## src/rtl/aes_pkg.sv

```systemverilog
// -----------------------------------------------------------------------------
// aes_pkg
// Shared definitions for the iterative AES core: block width, round counts
// for the three key sizes, round-key index width and the controller state
// encoding.
// -----------------------------------------------------------------------------
package aes_pkg;

    localparam int AES_BLK_W  = 128;
    localparam int AES_NR_128 = 10;
    localparam int AES_NR_192 = 12;
    localparam int AES_NR_256 = 14;
    localparam int RK_IDX_W   = 4;

    typedef enum logic [1:0] {
        IDLE   = 2'd0,
        WHITEN = 2'd1,
        ROUND  = 2'd2,
        DONE   = 2'd3
    } aes_ctrl_state_e;

    // True when the round counter has reached the last round of the cipher.
    function automatic logic is_final_round(input logic [RK_IDX_W-1:0] round,
                                            input int                  nr);
        return (round == RK_IDX_W'(nr));
    endfunction

endpackage

```

## src/rtl/aes_round_ctrl.sv

```systemverilog
// -----------------------------------------------------------------------------
// aes_round_ctrl
// Iterative AES encryption sequencer. Holds the 128-bit cipher state and the
// round counter, applies initial whitening with round key 0, then steps an
// external combinational round datapath once per cycle for NR rounds.
//
// Ports
//   clk, rst        : clock (rising edge), synchronous active-high reset
//   in_valid/ready  : plaintext handshake, in_data sampled on accept
//   out_valid/ready : ciphertext handshake, out_data held until accepted
//   rk_idx / rk     : round-key request to key store, combinational return
//   rnd_state       : state presented to the round datapath
//   rnd_final       : last round, datapath must skip mix_columns
//   rnd_result      : round datapath output, combinational return
//   busy            : high while whitening or running rounds
// -----------------------------------------------------------------------------
module aes_round_ctrl
    import aes_pkg::*;
#(
    parameter int NR    = AES_NR_128,
    parameter int BLK_W = AES_BLK_W
) (
    input  logic                clk,
    input  logic                rst,
    input  logic                in_valid,
    output logic                in_ready,
    input  logic [BLK_W-1:0]    in_data,
    output logic                out_valid,
    input  logic                out_ready,
    output logic [BLK_W-1:0]    out_data,
    output logic [RK_IDX_W-1:0] rk_idx,
    input  logic [BLK_W-1:0]    rk,
    output logic [BLK_W-1:0]    rnd_state,
    output logic                rnd_final,
    input  logic [BLK_W-1:0]    rnd_result,
    output logic                busy
);

    aes_ctrl_state_e     r_state;
    aes_ctrl_state_e     w_state_next;
    logic [RK_IDX_W-1:0] r_round;
    logic [RK_IDX_W-1:0] w_round_next;
    logic [BLK_W-1:0]    r_data;
    logic [BLK_W-1:0]    w_data_next;

    logic [BLK_W-1:0]    w_whiten;
    logic                w_last;

    // Initial whitening: bytewise XOR of the loaded plaintext with key 0.
    genvar gi;
    generate
        for (gi = 0; gi < BLK_W / 8; gi++) begin : g_whiten
            assign w_whiten[gi*8 +: 8] = r_data[gi*8 +: 8] ^ rk[gi*8 +: 8];
        end
    endgenerate

    assign w_last = is_final_round(r_round, NR);

    // -------------------------------------------------------------------------
    // Next-state logic
    // -------------------------------------------------------------------------
    always_comb begin
        w_state_next = r_state;
        w_round_next = r_round;
        w_data_next  = r_data;
        unique case (r_state)
            IDLE: begin
                if (in_valid) begin
                    w_data_next  = in_data;
                    w_state_next = WHITEN;
                end
            end
            WHITEN: begin
                w_data_next  = w_whiten;
                w_round_next = RK_IDX_W'(1);
                w_state_next = ROUND;
            end
            ROUND: begin
                w_data_next = rnd_result;
                if (w_last) begin
                    // Counter stays at NR while the result waits in DONE.
                    w_state_next = DONE;
                end else begin
                    w_round_next = r_round + RK_IDX_W'(1);
                end
            end
            DONE: begin
                if (out_ready) begin
                    w_round_next = '0;
                    w_state_next = IDLE;
                end
            end
            default: begin
                w_state_next = IDLE;
            end
        endcase
    end

    // -------------------------------------------------------------------------
    // State registers
    // -------------------------------------------------------------------------
    always_ff @(posedge clk) begin
        if (rst) begin
            r_state <= IDLE;
            r_round <= '0;
            r_data  <= '0;
        end else begin
            r_state <= w_state_next;
            r_round <= w_round_next;
            r_data  <= w_data_next;
        end
    end

    // -------------------------------------------------------------------------
    // Outputs
    // -------------------------------------------------------------------------
    assign in_ready  = (r_state == IDLE);
    assign out_valid = (r_state == DONE);
    assign out_data  = r_data;
    assign busy      = (r_state == WHITEN) || (r_state == ROUND);

    // Outside the active states the key store and datapath see index 0,
    // a non-final round and the held state.
    assign rk_idx    = (r_state == ROUND) ? r_round : '0;
    assign rnd_final = (r_state == ROUND) && w_last;
    assign rnd_state = r_data;

endmodule

```

## config.mk

```make
export PLATFORM = ihp-sg13g2
export DESIGN_NAME = aes_round_ctrl
export DESIGN_NICKNAME = d
export VERILOG_FILES = /design/src/rtl/aes_pkg.sv /design/src/rtl/aes_round_ctrl.sv
export SDC_FILE = /design/constraint.sdc
export NUM_CORES = 1
export LEC_CHECK = 0
export ABC_CLOCK_PERIOD_IN_PS = 1000
export CORE_AREA = 22 22 201 204
export CTS_BUF_LIST = sg13g2_buf_2
export CTS_CLUSTER_DIAMETER = 200
export DETAILED_ROUTE_END_ITERATION = 10
export DIE_AREA = 0 0 223 226
export DONT_BUFFER_PORTS = 1
export PLACE_DENSITY = 0.89
export SLEW_MARGIN = 0
export SYNTH_ARGS = -nofsm -noshare
export SYNTH_HDL_FRONTEND = slang
export SYNTH_SLANG_ARGS = --single-unit
```

## constraint.sdc

```tcl
create_clock -name clk -period 1 [get_ports clk]
set_input_delay 0.2 -clock clk [delete_from_list [all_inputs] [get_ports clk]]
set_output_delay 0.2 -clock clk [all_outputs]
set_load 0.05 [all_outputs]
```

==> flow_summary_export.csv, run 1 <==
group,metric,value,unit
global_routing,grt_max_degree,137,
die,start_util,0.620,
place,detailed_place_hpwl,54300,µm
clock_tree,ctsLongestPathBuffers,3,
clock_tree,cts-buffers-inserted,49,
die,die_w,223,µm
synth,yosys_warnings,1,
die,num_rows,47,
status,stop_stage,"global routing",
timing,grt-worst-endpoint,"out_data[36]$_SDFFE_PP0P_/D",
die,ios,652,
synth,ys_types,31,
global_routing,antenna_found_initial,0,
clock_tree,htreeDepth,5,
synth,synth.cell_area,19700,µm²
place,portBuffers,0,
status,status,"stopped before the end",
place,gp_congestion,0.666,
synth,yosysSeqAreaShare,0.334,
die,die_height,226,µm
status,stop_error,"[ERROR DPL-0033] detailed placement checks failed during check placement.",
synth,syn_area_per_cell,14.6,µm²
synth,synthCells,1343,
clock_tree,root_buffer,"buf_2",
clock_tree,cts_sinks,134,
timing,endpoint_type,"register data pin",
synth,synth_seq_cells,134,
-- per-stage QoR --
step	utilization	setup TNS (ns)	instance area [µm²]	setup slack [ns]	cells
after global placement	0.724	-4.90	23000	-0.0906	1612
after detailed placement	0.724	-11.75	23000	-0.300	1613
after floorplan	-	-0.140	20600	-0.0322	1476
after CTS	0.851	-26.82	27000	-0.385	1723
-- logic make-up after synthesis --
group                     share of synthesized area
AOI/OAI and AO/OA                             0.377
buffers and inverters                         0.154
DFF                                           0.334
other                                      0.000369
and+or+nand+nor                               0.133
xor gates and xnor gates                    0.00148
-- cell usage after synthesis (all sizes together) --
cell | n | share of area
a21o | 128 | 0.083
a21oi | 261 | 0.14
a221oi | 129 | 0.095
a22oi | 1 | 0.00055
and2 | 5 | 0.0023
and4 | 1 | 0.00074
buf | 264 | 0.15
dfrbpq | 134 | 0.33
inv | 2 | 0.00092
nand2 | 131 | 0.058
nand2b | 1 | 0.00046
nand3 | 5 | 0.0023
nand3b | 4 | 0.0026
nor2 | 6 | 0.0022
nor2b | 133 | 0.062
nor3 | 2 | 0.0013
o21ai | 131 | 0.060
or2 | 1 | 0.00046
or3 | 1 | 0.00065
tiehi | 1 | 0.00037
xnor2 | 1 | 0.00074
xor2 | 1 | 0.00074
-- repair_timing --
item / CTS
hold endpoints to repair: 134
resized for setup: 453
setup endpoints to repair: 395
hold buffers: 18
pin swaps: 68
setup buffers: 37
==> run 2: changes to the inputs <==
--- a/config.mk
+++ b/config.mk
@@ -6,13 +6,11 @@
 export NUM_CORES = 1
 export LEC_CHECK = 0
 export ABC_CLOCK_PERIOD_IN_PS = 1000
-export CORE_AREA = 22 22 201 204
-export CTS_BUF_LIST = sg13g2_buf_2
-export CTS_CLUSTER_DIAMETER = 200
+export CORE_MARGIN = 22
+export CORE_UTILIZATION = 40
 export DETAILED_ROUTE_END_ITERATION = 10
-export DIE_AREA = 0 0 223 226
 export DONT_BUFFER_PORTS = 1
-export PLACE_DENSITY = 0.89
+export PLACE_DENSITY_LB_ADDON = 0.15
 export SLEW_MARGIN = 0
 export SYNTH_ARGS = -nofsm -noshare
 export SYNTH_HDL_FRONTEND = slang
==> run 2 against run 1 <==
Effect of this change: the flow now finishes, with violations (max-fanout violations, negative setup slack); synthesized cell count is the same; area after synthesis unchanged.
==> flow_summary_export.csv, run 2 <==
group,metric,value,unit
status,violations,"max-fanout violations, negative setup slack",
synth,ys_top_cells_by_area,"dfrbpq_1, a221oi_1, a21oi_1, a21o_1, nor2b_1",
die,die_height,266,µm
finish,fin_cells,1725,
finish,largest_reg_flops,128,
place,portBuffers,0,
place,post_dp_cell_area,22300,µm²
synth,yosysTopAreaCellShare,0.334,
timing,fin_crit_sh,1.35,
power_and_ir_drop,power_frac_seq,0.379,
synth,synthCells,1343,
finish,multi_input_area,10100,µm²
synth,synth_top_cell_by_area,"dfrbpq_1",
timing,finClkSkew,0.00503,ns
clock_tree,root_buffer,"buf_8",
synth,yosys_warnings,1,
global_routing,grt_pass1_vias,11500,
finish,nNetsFinal,2109,
power_and_ir_drop,irDropWorstVdd,13500,µV
route,post-route-drc-count,0,
timing,final.min_clock_period,1.35,ns
worst_setup_path,cp_data_arrival_time,1.60,ns
timing,fin_tns_setup,-37.07,ns
route,drt_iter0_markers,763,
global_routing,grt_first_pass_wirelength,95500,µm
finish,antenna_cells,0,
synth,ys_types,31,
finish,final_cell_mix,"buf_8, a21oi_1, tiehi",
global_routing,grt_max_degree,27,
route,wl_metal3,33200,µm
worst_setup_path,reg2reg_slack,-0.35,ns
timing,slew_headroom,0.866,
route,ant_nets,0,
route,avgViaCountPerCell,6.72,
power_and_ir_drop,leakage,1590,nW
route,detail_route.wl_per_cell,40.4,µm
power_and_ir_drop,power.switching,6.27,mW
global_routing,grt-ovfl-total,0,
die,die_area,70600,µm²
synth,synthFlopType,"dfrbpq_1",
power_and_ir_drop,p_comb_frac,0.299,
finish,final_area,27100,µm²
synth,synth_seq_cells,134,
die,die_w,266,µm
worst_hold_path,hold_path.class,"in2reg",
global_routing,track_usage,0.123,
clock_tree,ctsLongestPathBuffers,3,
global_routing,antenna_found_initial,0,
finish,fillCellCount,2676,
place,gp_congestion,0.639,
clock_tree,cts-buffers-inserted,49,
worst_setup_path,endpoint_kind,"flip-flop",
status,status,"complete, but fails checks",
clock_tree,cts_sinks,134,
die,num_rows,58,
route,drtPass1Iterations,5,
flow_run,cap_violations,0,
timing,drv_slew,0,
timing,fmax,740,MHz
timing,tightestPinTransition,0.335,ns
finish,drive_above_1_share,0.296,
power_and_ir_drop,powerDensity,801,nW/µm²
die,core,48500,µm²
worst_setup_path,startpoint_type,"flip-flop",
timing,drv_fanout,1,
power_and_ir_drop,pwr-share-clk,0.322,
synth,syn_area_per_cell,14.6,µm²
power_and_ir_drop,sw_frac_of_total,0.289,
place,detailed_place_hpwl,52500,µm
timing,setup_slack,-0.351,ns
die,start_util,0.405,
synth,synth_common_cells,"a21oi_1, buf_1, dfrbpq_1",
clock_tree,htreeDepth,5,
die,taps,0,
timing,hold_viol_final,0,
worst_setup_path,cp_max_fo,8,
route,wl_metal4,2880,µm
route,num_vias,11600,
worst_setup_path,crit_type,"reg2reg",
die,ios,652,
power_and_ir_drop,p_int,15.5,mW
clock_tree,clkLatencyLatePin,0.38,ns
synth,synth.cell_area,19700,µm²
synth,synthMostInstantiatedCell,"a21oi_1",
clock_tree,cts_tree,"done",
route,drt_wl_total,69600,µm
timing,rsz0062_at_grt,"yes",
synth,yosysSeqAreaShare,0.334,
clock_tree,path_clk_slew,0.03,ns
finish,areaGrowthSynthToFinish,37.8,%
finish,seqCellArea,6580,µm²
place,dp.cells,1596,
timing,setup_viol,139,
worst_setup_path,crit_required,1.25,ns
route,drt-metal2-wl,33600,µm
finish,final_common_cell,"buf_8",
==> run 2: cell type report <==
class | instances | share of cell area
clock buffer | 49 | 0.0555
inverter | 2 | 0.000937
multi-input combinational | 942 | 0.373
tie | 134 | 0.0359
sequential | 134 | 0.243
clock inverter | 6 | 0.00120
timing repair buffer | 458 | 0.291
==> run 2: power by group through the flow <==
stage | logic, mW | clock network (mW) | registers, mW
3_3_place_gp | 5.27 | 0 | 8.18
2_1_floorplan | 3.23 | 0 | 9.07
6_report | 6.49 | 7.00 | 8.23
5_1_grt | 6.82 | 7.36 | 8.27
4_1_cts | 5.94 | 7.06 | 8.16
3_5_place_dp | 5.30 | 0 | 8.19
==> run 2: final timing paths <==
| path | from | endpoint | cells past startpoint |
|---|---|---|---|
| min reg2reg | out_data[17] | out_data[17] | 2 |
| max | r_state[0] | out_data[84] | 10 |
| min | rnd_result[49] | out_data[49] | 3 |
| max reg2reg | r_state[0] | out_data[84] | 10 |
==> run 2: metrics by stage <==
step                       util  setup slack [ns]  hold slack (ns)  power (mW)
after floorplan               -           -0.0322            0.271        12.3
after global placement    0.460            -0.148            0.299        13.4
after detailed placement  0.461            -0.372            0.296        13.5
after CTS                 0.527            -0.345          0.00186        21.2
after global routing      0.559            -0.390         -0.00403        22.5
final                     0.559            -0.351           0.0335        21.7
==> run 2: cells by family (layout without fill, tap and decap cells) <==
group,Yosys count,count (layout),synth area share
AO/OA/AOI/OAI,650,650,0.377
AND/OR/NAND/NOR,290,290,0.133
buffers and inverters,266,515,0.154
flip-flops,134,134,0.334
XOR/XNOR,2,2,0.00148
other,1,134,0.000369
==> run 2: routing by layer <==
layer | share of wire | vias to the layer above | global-route usage
Metal5 | 0.00070 | - | 0.000296
Metal3 | 0.48 | 477 | 0.210
Metal1 | - | 5516 | -
Metal4 | 0.041 | 8 | 0.00180
Metal2 | 0.48 | 5594 | 0.289
==> run 2: repair_timing <==
item | CTS | global route
setup buffers | 27 | 8
hold buffers | 13 | 10
pin swaps | 58 | 16
endpoints found under the hold margin | 29 | 10
setup endpoints to repair | 330 | 304
resized for setup | 201 | 136
==> run 2: critical path, cell delays in order (launching register included) <==
cell and delay, ns:
dfrbpq_2 0.19, buf_8 0.09, buf_1 0.09, buf_8 0.08
o21ai_1 0.16, buf_2 0.17, buf_2 0.10, buf_8 0.07
buf_8 0.08, a21o_1 0.12, a21oi_2 0.07
Power figures use the tool's default switching activity.
==> run 3: changes to the inputs <==
--- a/config.mk
+++ b/config.mk
@@ -5,12 +5,13 @@
 export SDC_FILE = /design/constraint.sdc
 export NUM_CORES = 1
 export LEC_CHECK = 0
+export ABC_AREA = 1
 export ABC_CLOCK_PERIOD_IN_PS = 1000
 export CORE_MARGIN = 22
 export CORE_UTILIZATION = 40
 export DETAILED_ROUTE_END_ITERATION = 10
 export DONT_BUFFER_PORTS = 1
-export PLACE_DENSITY_LB_ADDON = 0.15
+export MAX_ROUTING_LAYER = Metal4
 export SLEW_MARGIN = 0
 export SYNTH_ARGS = -nofsm -noshare
 export SYNTH_HDL_FRONTEND = slang
==> run 3 against run 2 <==
Effect of this change: the run still ends with max-fanout violations, negative setup slack unresolved; die area is 16% lower; count of clock-buffer cells in the layout is 1 higher; combinational power grew 76%; highest routed layer is now Metal4.
==> flow_summary_export.csv, run 3 <==
group,metric,value,unit
worst_setup_path,crit_required,0.80,ns
place,post_dp_cell_area,18600,µm²
worst_setup_path,cpPeakStageDelay,0.19,ns
synth,yosys_warnings,1,
route,drtPass1Iterations,5,
clock_tree,cts_tree,"done",
timing,whs,0.00499,ns
timing,drv_fanout,1,
power_and_ir_drop,pwr-share-clk,0.247,
finish,multi_input_area,7150,µm²
route,avgViaCountPerCell,6.70,
route,num_vias,10500,
power_and_ir_drop,p_int,17.8,mW
finish,final_cell_mix,"a21oi_1, dlygate4sd3_1, buf_8",
worst_hold_path,min_to,"out_data[45]",
power_and_ir_drop,power.switching,9.95,mW
synth,yosysSeqAreaShare,0.413,
place,portBuffers,0,
route,detail_route.wl_per_cell,39.5,µm
power_and_ir_drop,sw_frac_of_total,0.358,
synth,synthCells,1050,
synth,synth_seq_cells,134,
status,violations,"max-fanout violations, negative setup slack",
place,gp_congestion,0.856,
die,core,39200,µm²
route,drt-metal2-wl,31000,µm
clock_tree,cts-buffers-inserted,49,
clock_tree,root_buffer,"buf_8",
worst_setup_path,crit_slowest_cell,"dfrbpq_2",
power_and_ir_drop,irDropWorstVdd,16700,µV
clock_tree,cts_sinks,134,
route,wl_metal4,3950,µm
timing,tightestPinTransition,0.238,ns
synth,synthFlopType,"dfrbpq_1",
synth,synth_common_cells,"a21oi_1, buf_1, dfrbpq_1",
worst_setup_path,endpoint_kind,"output pin",
finish,final_common_cell,"a21oi_1",
clock_tree,path_clk_slew,0.03,ns
route,wl_metal3,26600,µm
clock_tree,htreeDepth,5,
worst_hold_path,hold_path.class,"in2reg",
place,detailed_place_hpwl,41400,µm
die,die_height,243,µm
power_and_ir_drop,powerDensity,1110,nW/µm²
global_routing,grt_pass1_vias,9901,
timing,slew_headroom,0.905,
finish,areaGrowthSynthToFinish,56.8,%
finish,largest_reg_flops,128,
finish,final_area,24900,µm²
synth,ys_types,22,
worst_setup_path,crit_type,"reg2out",
die,ios,652,
worst_setup_path,cp_data_arrival_time,1.11,ns
timing,drv_slew,0,
finish,nNetsFinal,1942,
timing,fmax,762,MHz
die,num_rows,52,
worst_setup_path,rr_worst_depth,10,
flow_run,cap_violations,0,
die,start_util,0.406,
timing,fin_tns_setup,-21.93,ns
global_routing,grt-ovfl-total,0,
power_and_ir_drop,power_frac_seq,0.343,
worst_hold_path,worstHoldPathCells,2,
global_routing,grt_first_pass_wirelength,81300,µm
finish,antenna_cells,0,
clock_tree,ctsLongestPathBuffers,3,
worst_setup_path,r2r-end,"out_data[30]",
synth,synth.cell_area,15900,µm²
timing,setup_slack,-0.313,ns
timing,fin_crit_sh,1.31,
global_routing,grt_max_degree,17,
synth,syn_area_per_cell,15.1,µm²
worst_setup_path,reg2reg_slack,-0.29,ns
worst_setup_path,startpoint_type,"flip-flop",
power_and_ir_drop,p_comb_frac,0.410,
finish,fin_util,0.637,
finish,fillCellCount,1748,
timing,hold_viol_final,0,
global_routing,antenna_found_initial,0,
worst_setup_path,worstReg2RegStart,"r_state[1]",
timing,finClkSkew,0.00690,ns
die,taps,0,
worst_setup_path,worstPathCellList,"inv_2 > nor2_2 > buf_8 > buf_16 > buf_16 > inv_8 > nor2_2 > buf_8",
die,die_w,243,µm
worst_setup_path,cp_max_fo,4,
route,drt_iter0_markers,976,
power_and_ir_drop,p_total,27.8,mW
synth,ys_top_cells_by_area,"dfrbpq_1, a21oi_1, xor2_1, a22oi_1, o21ai_1",
finish,seqCellArea,6580,µm²
route,drt_wl_total,61600,µm
timing,final.min_clock_period,1.31,ns
route,ant_nets,0,
global_routing,track_usage,0.172,
worst_hold_path,min-delay-start,"rnd_result[45]",
finish,drive_above_1_share,0.221,
power_and_ir_drop,leakage,1200,nW
route,post-route-drc-count,0,
die,die_area,59300,µm²
timing,rsz0062_at_grt,"yes",
synth,synthMostInstantiatedCell,"a21oi_1",
synth,synth_top_cell_by_area,"dfrbpq_1",
status,status,"complete, but fails checks",
timing,setup_viol,271,
clock_tree,clkLatencyLatePin,0.37,ns
synth,yosysTopAreaCellShare,0.413,
-- run 3: cell types whose count changed in the layout (fill, tap and decap cells not counted), sizes merged, moves of 3 or more --
cell,previous run,this run
a21o,128,0
xor2,1,128
a21oi,261,258
buf,484,369
nand2,131,16
a221oi,129,1
nor2,6,14
dlygate4sd3,22,218
and2,5,0
nand3b,4,0
a22oi,1,128
inv,8,19
nor2b,133,4
-- run 3: worst max-delay path by stage --
stage	startpoint	endpoint	slack, ns	cells after the start
4_1_cts	r_state[1]	busy	-0.36	7
5_1_grt	r_state[1]	rk_idx[0]	-0.38	8
2_1_floorplan	r_state[0]	out_data[100]	-0.09	9
3_5_place_dp	r_state[0]	out_data[88]	-0.27	10
3_3_place_gp	r_state[1]	out_data[14]	-0.15	9
6_report	r_state[1]	rk_idx[0]	-0.31	8
-- run 3: cell families after synthesis --
family	Yosys count	synth area share
compound gates	519	0.311
xor+xnor	128	0.117
buf+inv	230	0.139
flops	134	0.413
other cells	1	0.000456
simple gates	38	0.0197
-- run 3: per-stage QoR --
stage / instances / setup slack [ns]
CTS: 1537 / -0.356
finish: 1559 / -0.313
global route: 1559 / -0.383
floorplan: 1183 / -0.0929
detailed placement: 1273 / -0.270
global placement: 1270 / -0.151
-- run 3: power groups by stage --
stage          clock network, mW  registers, mW  logic (mW)
5_1_grt                     7.15           9.62        11.9
3_3_place_gp                   0           9.42        9.38
6_report                    6.85           9.54        11.4
4_1_cts                     6.89           9.44        10.5
2_1_floorplan                  0           11.1        5.49
3_5_place_dp                   0           9.45        9.48
-- run 3: layout make-up --
cell class                 count  area share
multi-input combinational    685       0.287
tie                          134      0.0390
clock buffer                  50      0.0606
inverter                      13     0.00546
sequential                   134       0.264
clock inverter                 6     0.00131
timing repair buffer         537       0.343
-- run 3: layer usage --
| metal | part of all wire | vias up | track usage |
|---|---|---|---|
| Metal1 | - | 4615 | - |
| Metal2 | 0.50 | 5146 | 0.309 |
| Metal3 | 0.43 | 691 | 0.193 |
| Metal4 | 0.064 | 0 | 0.00806 |
| Metal5 | 0 | - | - |
-- run 3: repair_timing --
item                       CTS  global route
gates resized for setup     98            70
pin swaps                    5             7
hold endpoints to repair   110            10
hold buffers               202            16
setup endpoints to repair  369           372
setup buffers                7             8
-- run 3: critical path, delay by kind of cell, from the launching register on --
family	cells	cell delay [ns]
simple gates	2	0.16
buf+inv	6	0.39
flops	1	0.19
==> run 4: changes to the inputs <==
--- a/config.mk
+++ b/config.mk
@@ -8,7 +8,7 @@
 export ABC_AREA = 1
 export ABC_CLOCK_PERIOD_IN_PS = 1000
 export CORE_MARGIN = 22
-export CORE_UTILIZATION = 40
+export CORE_UTILIZATION = 45
 export DETAILED_ROUTE_END_ITERATION = 10
 export DONT_BUFFER_PORTS = 1
 export MAX_ROUTING_LAYER = Metal4
==> run 4 against run 3 <==
Effect of this change: critical endpoint is now rnd_final; the flow still finishes with violations (max-fanout violations, negative setup slack); highest routed layer unchanged; final cell count grew 2.6%; total power grew 17%; first-iteration DRC count grew 68%; setup slack lost 0.19 ns; core utilization grew 19 points; clock power grew 3.4%; largest cell class unchanged.
==> flow_summary_export.csv, run 4 (synthesis gave the netlist of run 3 again) <==
group,metric,value,unit
status,status,"complete, but fails checks",
status,violations,"max-fanout violations, negative setup slack",
flow_run,cap_violations,0,
finish,drive_above_1_share,0.332,
power_and_ir_drop,leakage,846,nW
timing,finClkSkew,0.00785,ns
die,die_area,53800,µm²
place,detailed_place_hpwl,41700,µm
finish,final_area,28900,µm²
finish,largest_reg_flops,128,
die,die_height,232,µm
timing,fin_crit_sh,1.50,
route,drtPass1Iterations,5,
worst_hold_path,hold_path.class,"in2reg",
timing,rsz0062_at_grt,"yes",
finish,nNetsFinal,1984,
worst_setup_path,worstReg2RegStart,"r_state[0]",
place,portBuffers,0,
clock_tree,cts-buffers-inserted,49,
route,drt_wl_total,81600,µm
timing,drv_slew,0,
worst_setup_path,endpoint_kind,"output pin",
die,taps,0,
power_and_ir_drop,p_comb_frac,0.477,
power_and_ir_drop,sw_frac_of_total,0.366,
route,detail_route.wl_per_cell,51.0,µm
global_routing,grt_first_pass_wirelength,94600,µm
route,post-route-drc-count,0,
route,wl_metal3,33200,µm
global_routing,grt-ovfl-total,0,
clock_tree,root_buffer,"buf_8",
clock_tree,path_clk_slew,0.03,ns
worst_hold_path,min-delay-start,"rnd_result[53]",
power_and_ir_drop,power.switching,11.9,mW
timing,setup_viol,142,
power_and_ir_drop,irDropWorstVdd,16000,µV
die,core,34800,µm²
timing,tightestPinTransition,0.236,ns
global_routing,grt_max_degree,17,
die,num_rows,49,
power_and_ir_drop,power_frac_seq,0.305,
route,drt_iter0_markers,1641,
timing,drv_fanout,1,
finish,final_cell_mix,"buf_8, dlygate4sd3_1, a21oi_1",
global_routing,antenna_found_initial,0,
timing,fin_tns_setup,-52.52,ns
route,drt-metal2-wl,38600,µm
clock_tree,clkLatencyLatePin,0.37,ns
die,die_w,232,µm
place,post_dp_cell_area,18700,µm²
finish,final_common_cell,"buf_8",
global_routing,track_usage,0.219,
worst_setup_path,startpoint_type,"flip-flop",
finish,areaGrowthSynthToFinish,81.6,%
die,ios,652,
worst_setup_path,reg2reg_slack,-0.48,ns
finish,fin_util,0.831,
worst_setup_path,crit_type,"reg2out",
route,avgViaCountPerCell,7.71,
route,wl_metal4,9790,µm
timing,hold_viol_final,0,
finish,antenna_cells,0,
worst_setup_path,crit_required,0.80,ns
clock_tree,ctsLongestPathBuffers,3,
timing,fmax,667,MHz
worst_setup_path,startpoint,"r_state[1]",
timing,final.min_clock_period,1.50,ns
timing,setup_slack,-0.500,ns
worst_setup_path,cp_data_arrival_time,1.30,ns
power_and_ir_drop,pwr-share-clk,0.218,
clock_tree,htreeDepth,5,
route,num_vias,12300,
power_and_ir_drop,p_int,20.6,mW
clock_tree,cts_tree,"done",
power_and_ir_drop,powerDensity,1120,nW/µm²
worst_setup_path,cp_max_fo,4,
place,gp_congestion,0.849,
route,ant_nets,0,
global_routing,grt_pass1_vias,10600,
die,start_util,0.458,
clock_tree,cts_sinks,134,
timing,slew_headroom,0.906,
-- run 4: cell type report --
type / instances / area, µm²
repair buffers: 579 / 11900
multi-input cells: 685 / 7750
flip-flops and latches: 134 / 6640
fillers: 862 / 5870
clock buffers: 49 / 1500
tie cells: 134 / 973
inverters: 13 / 136
clock inverters: 6 / 32.7
-- run 4: through the flow --
stage,setup WS (ns),hold slack [ns],std cells,power [mW]
floorplan,-0.0929,0.296,1183,16.6
global placement,-0.302,0.262,1261,18.8
global route,-0.543,-0.0122,1600,33.1
finish,-0.500,0.00329,1600,32.4
detailed placement,-0.348,0.264,1261,19.0
CTS,-0.324,0.000389,1520,28.5
-- run 4: timing repair --
item / CTS / global route
setup buffers: 35 / 77
hold buffers: 172 / 19
pin swaps: 57 / 81
resized for setup: 309 / 324
setup endpoints to repair: 365 / 348
endpoints found under the hold margin: 97 / 12
-- run 4: power groups by stage --
stage,clock network (mW),registers [mW],logic (mW)
2_1_floorplan,0,11.1,5.49
3_3_place_gp,0,9.39,9.44
3_5_place_dp,0,9.43,9.53
4_1_cts,6.86,9.45,12.2
5_1_grt,7.27,9.93,15.9
6_report,7.08,9.88,15.5
-- run 4: final timing paths --
| kind | end | cells past startpoint |
|---|---|---|
| setup / recovery | rnd_final | 7 |
| hold / removal | out_data[53] | 2 |
| setup reg to reg | out_data[88] | 12 |
| hold reg to reg | r_round[2] | 2 |
-- run 4: routing by layer --
| layer | track usage | part of all wire |
|---|---|---|
| Metal3 | 0.233 | 0.41 |
| Metal5 | - | 0 |
| Metal2 | 0.405 | 0.47 |
| Metal4 | 0.0150 | 0.12 |
-- run 4: critical path, cell delays in order (launching register included) --
cell and delay (ns):
dfrbpq_2 0.20, inv_4 0.03, nor2_2 0.10, buf_8 0.11, buf_16 0.07, nand3_1 0.15, inv_1 0.14, buf_8 0.13
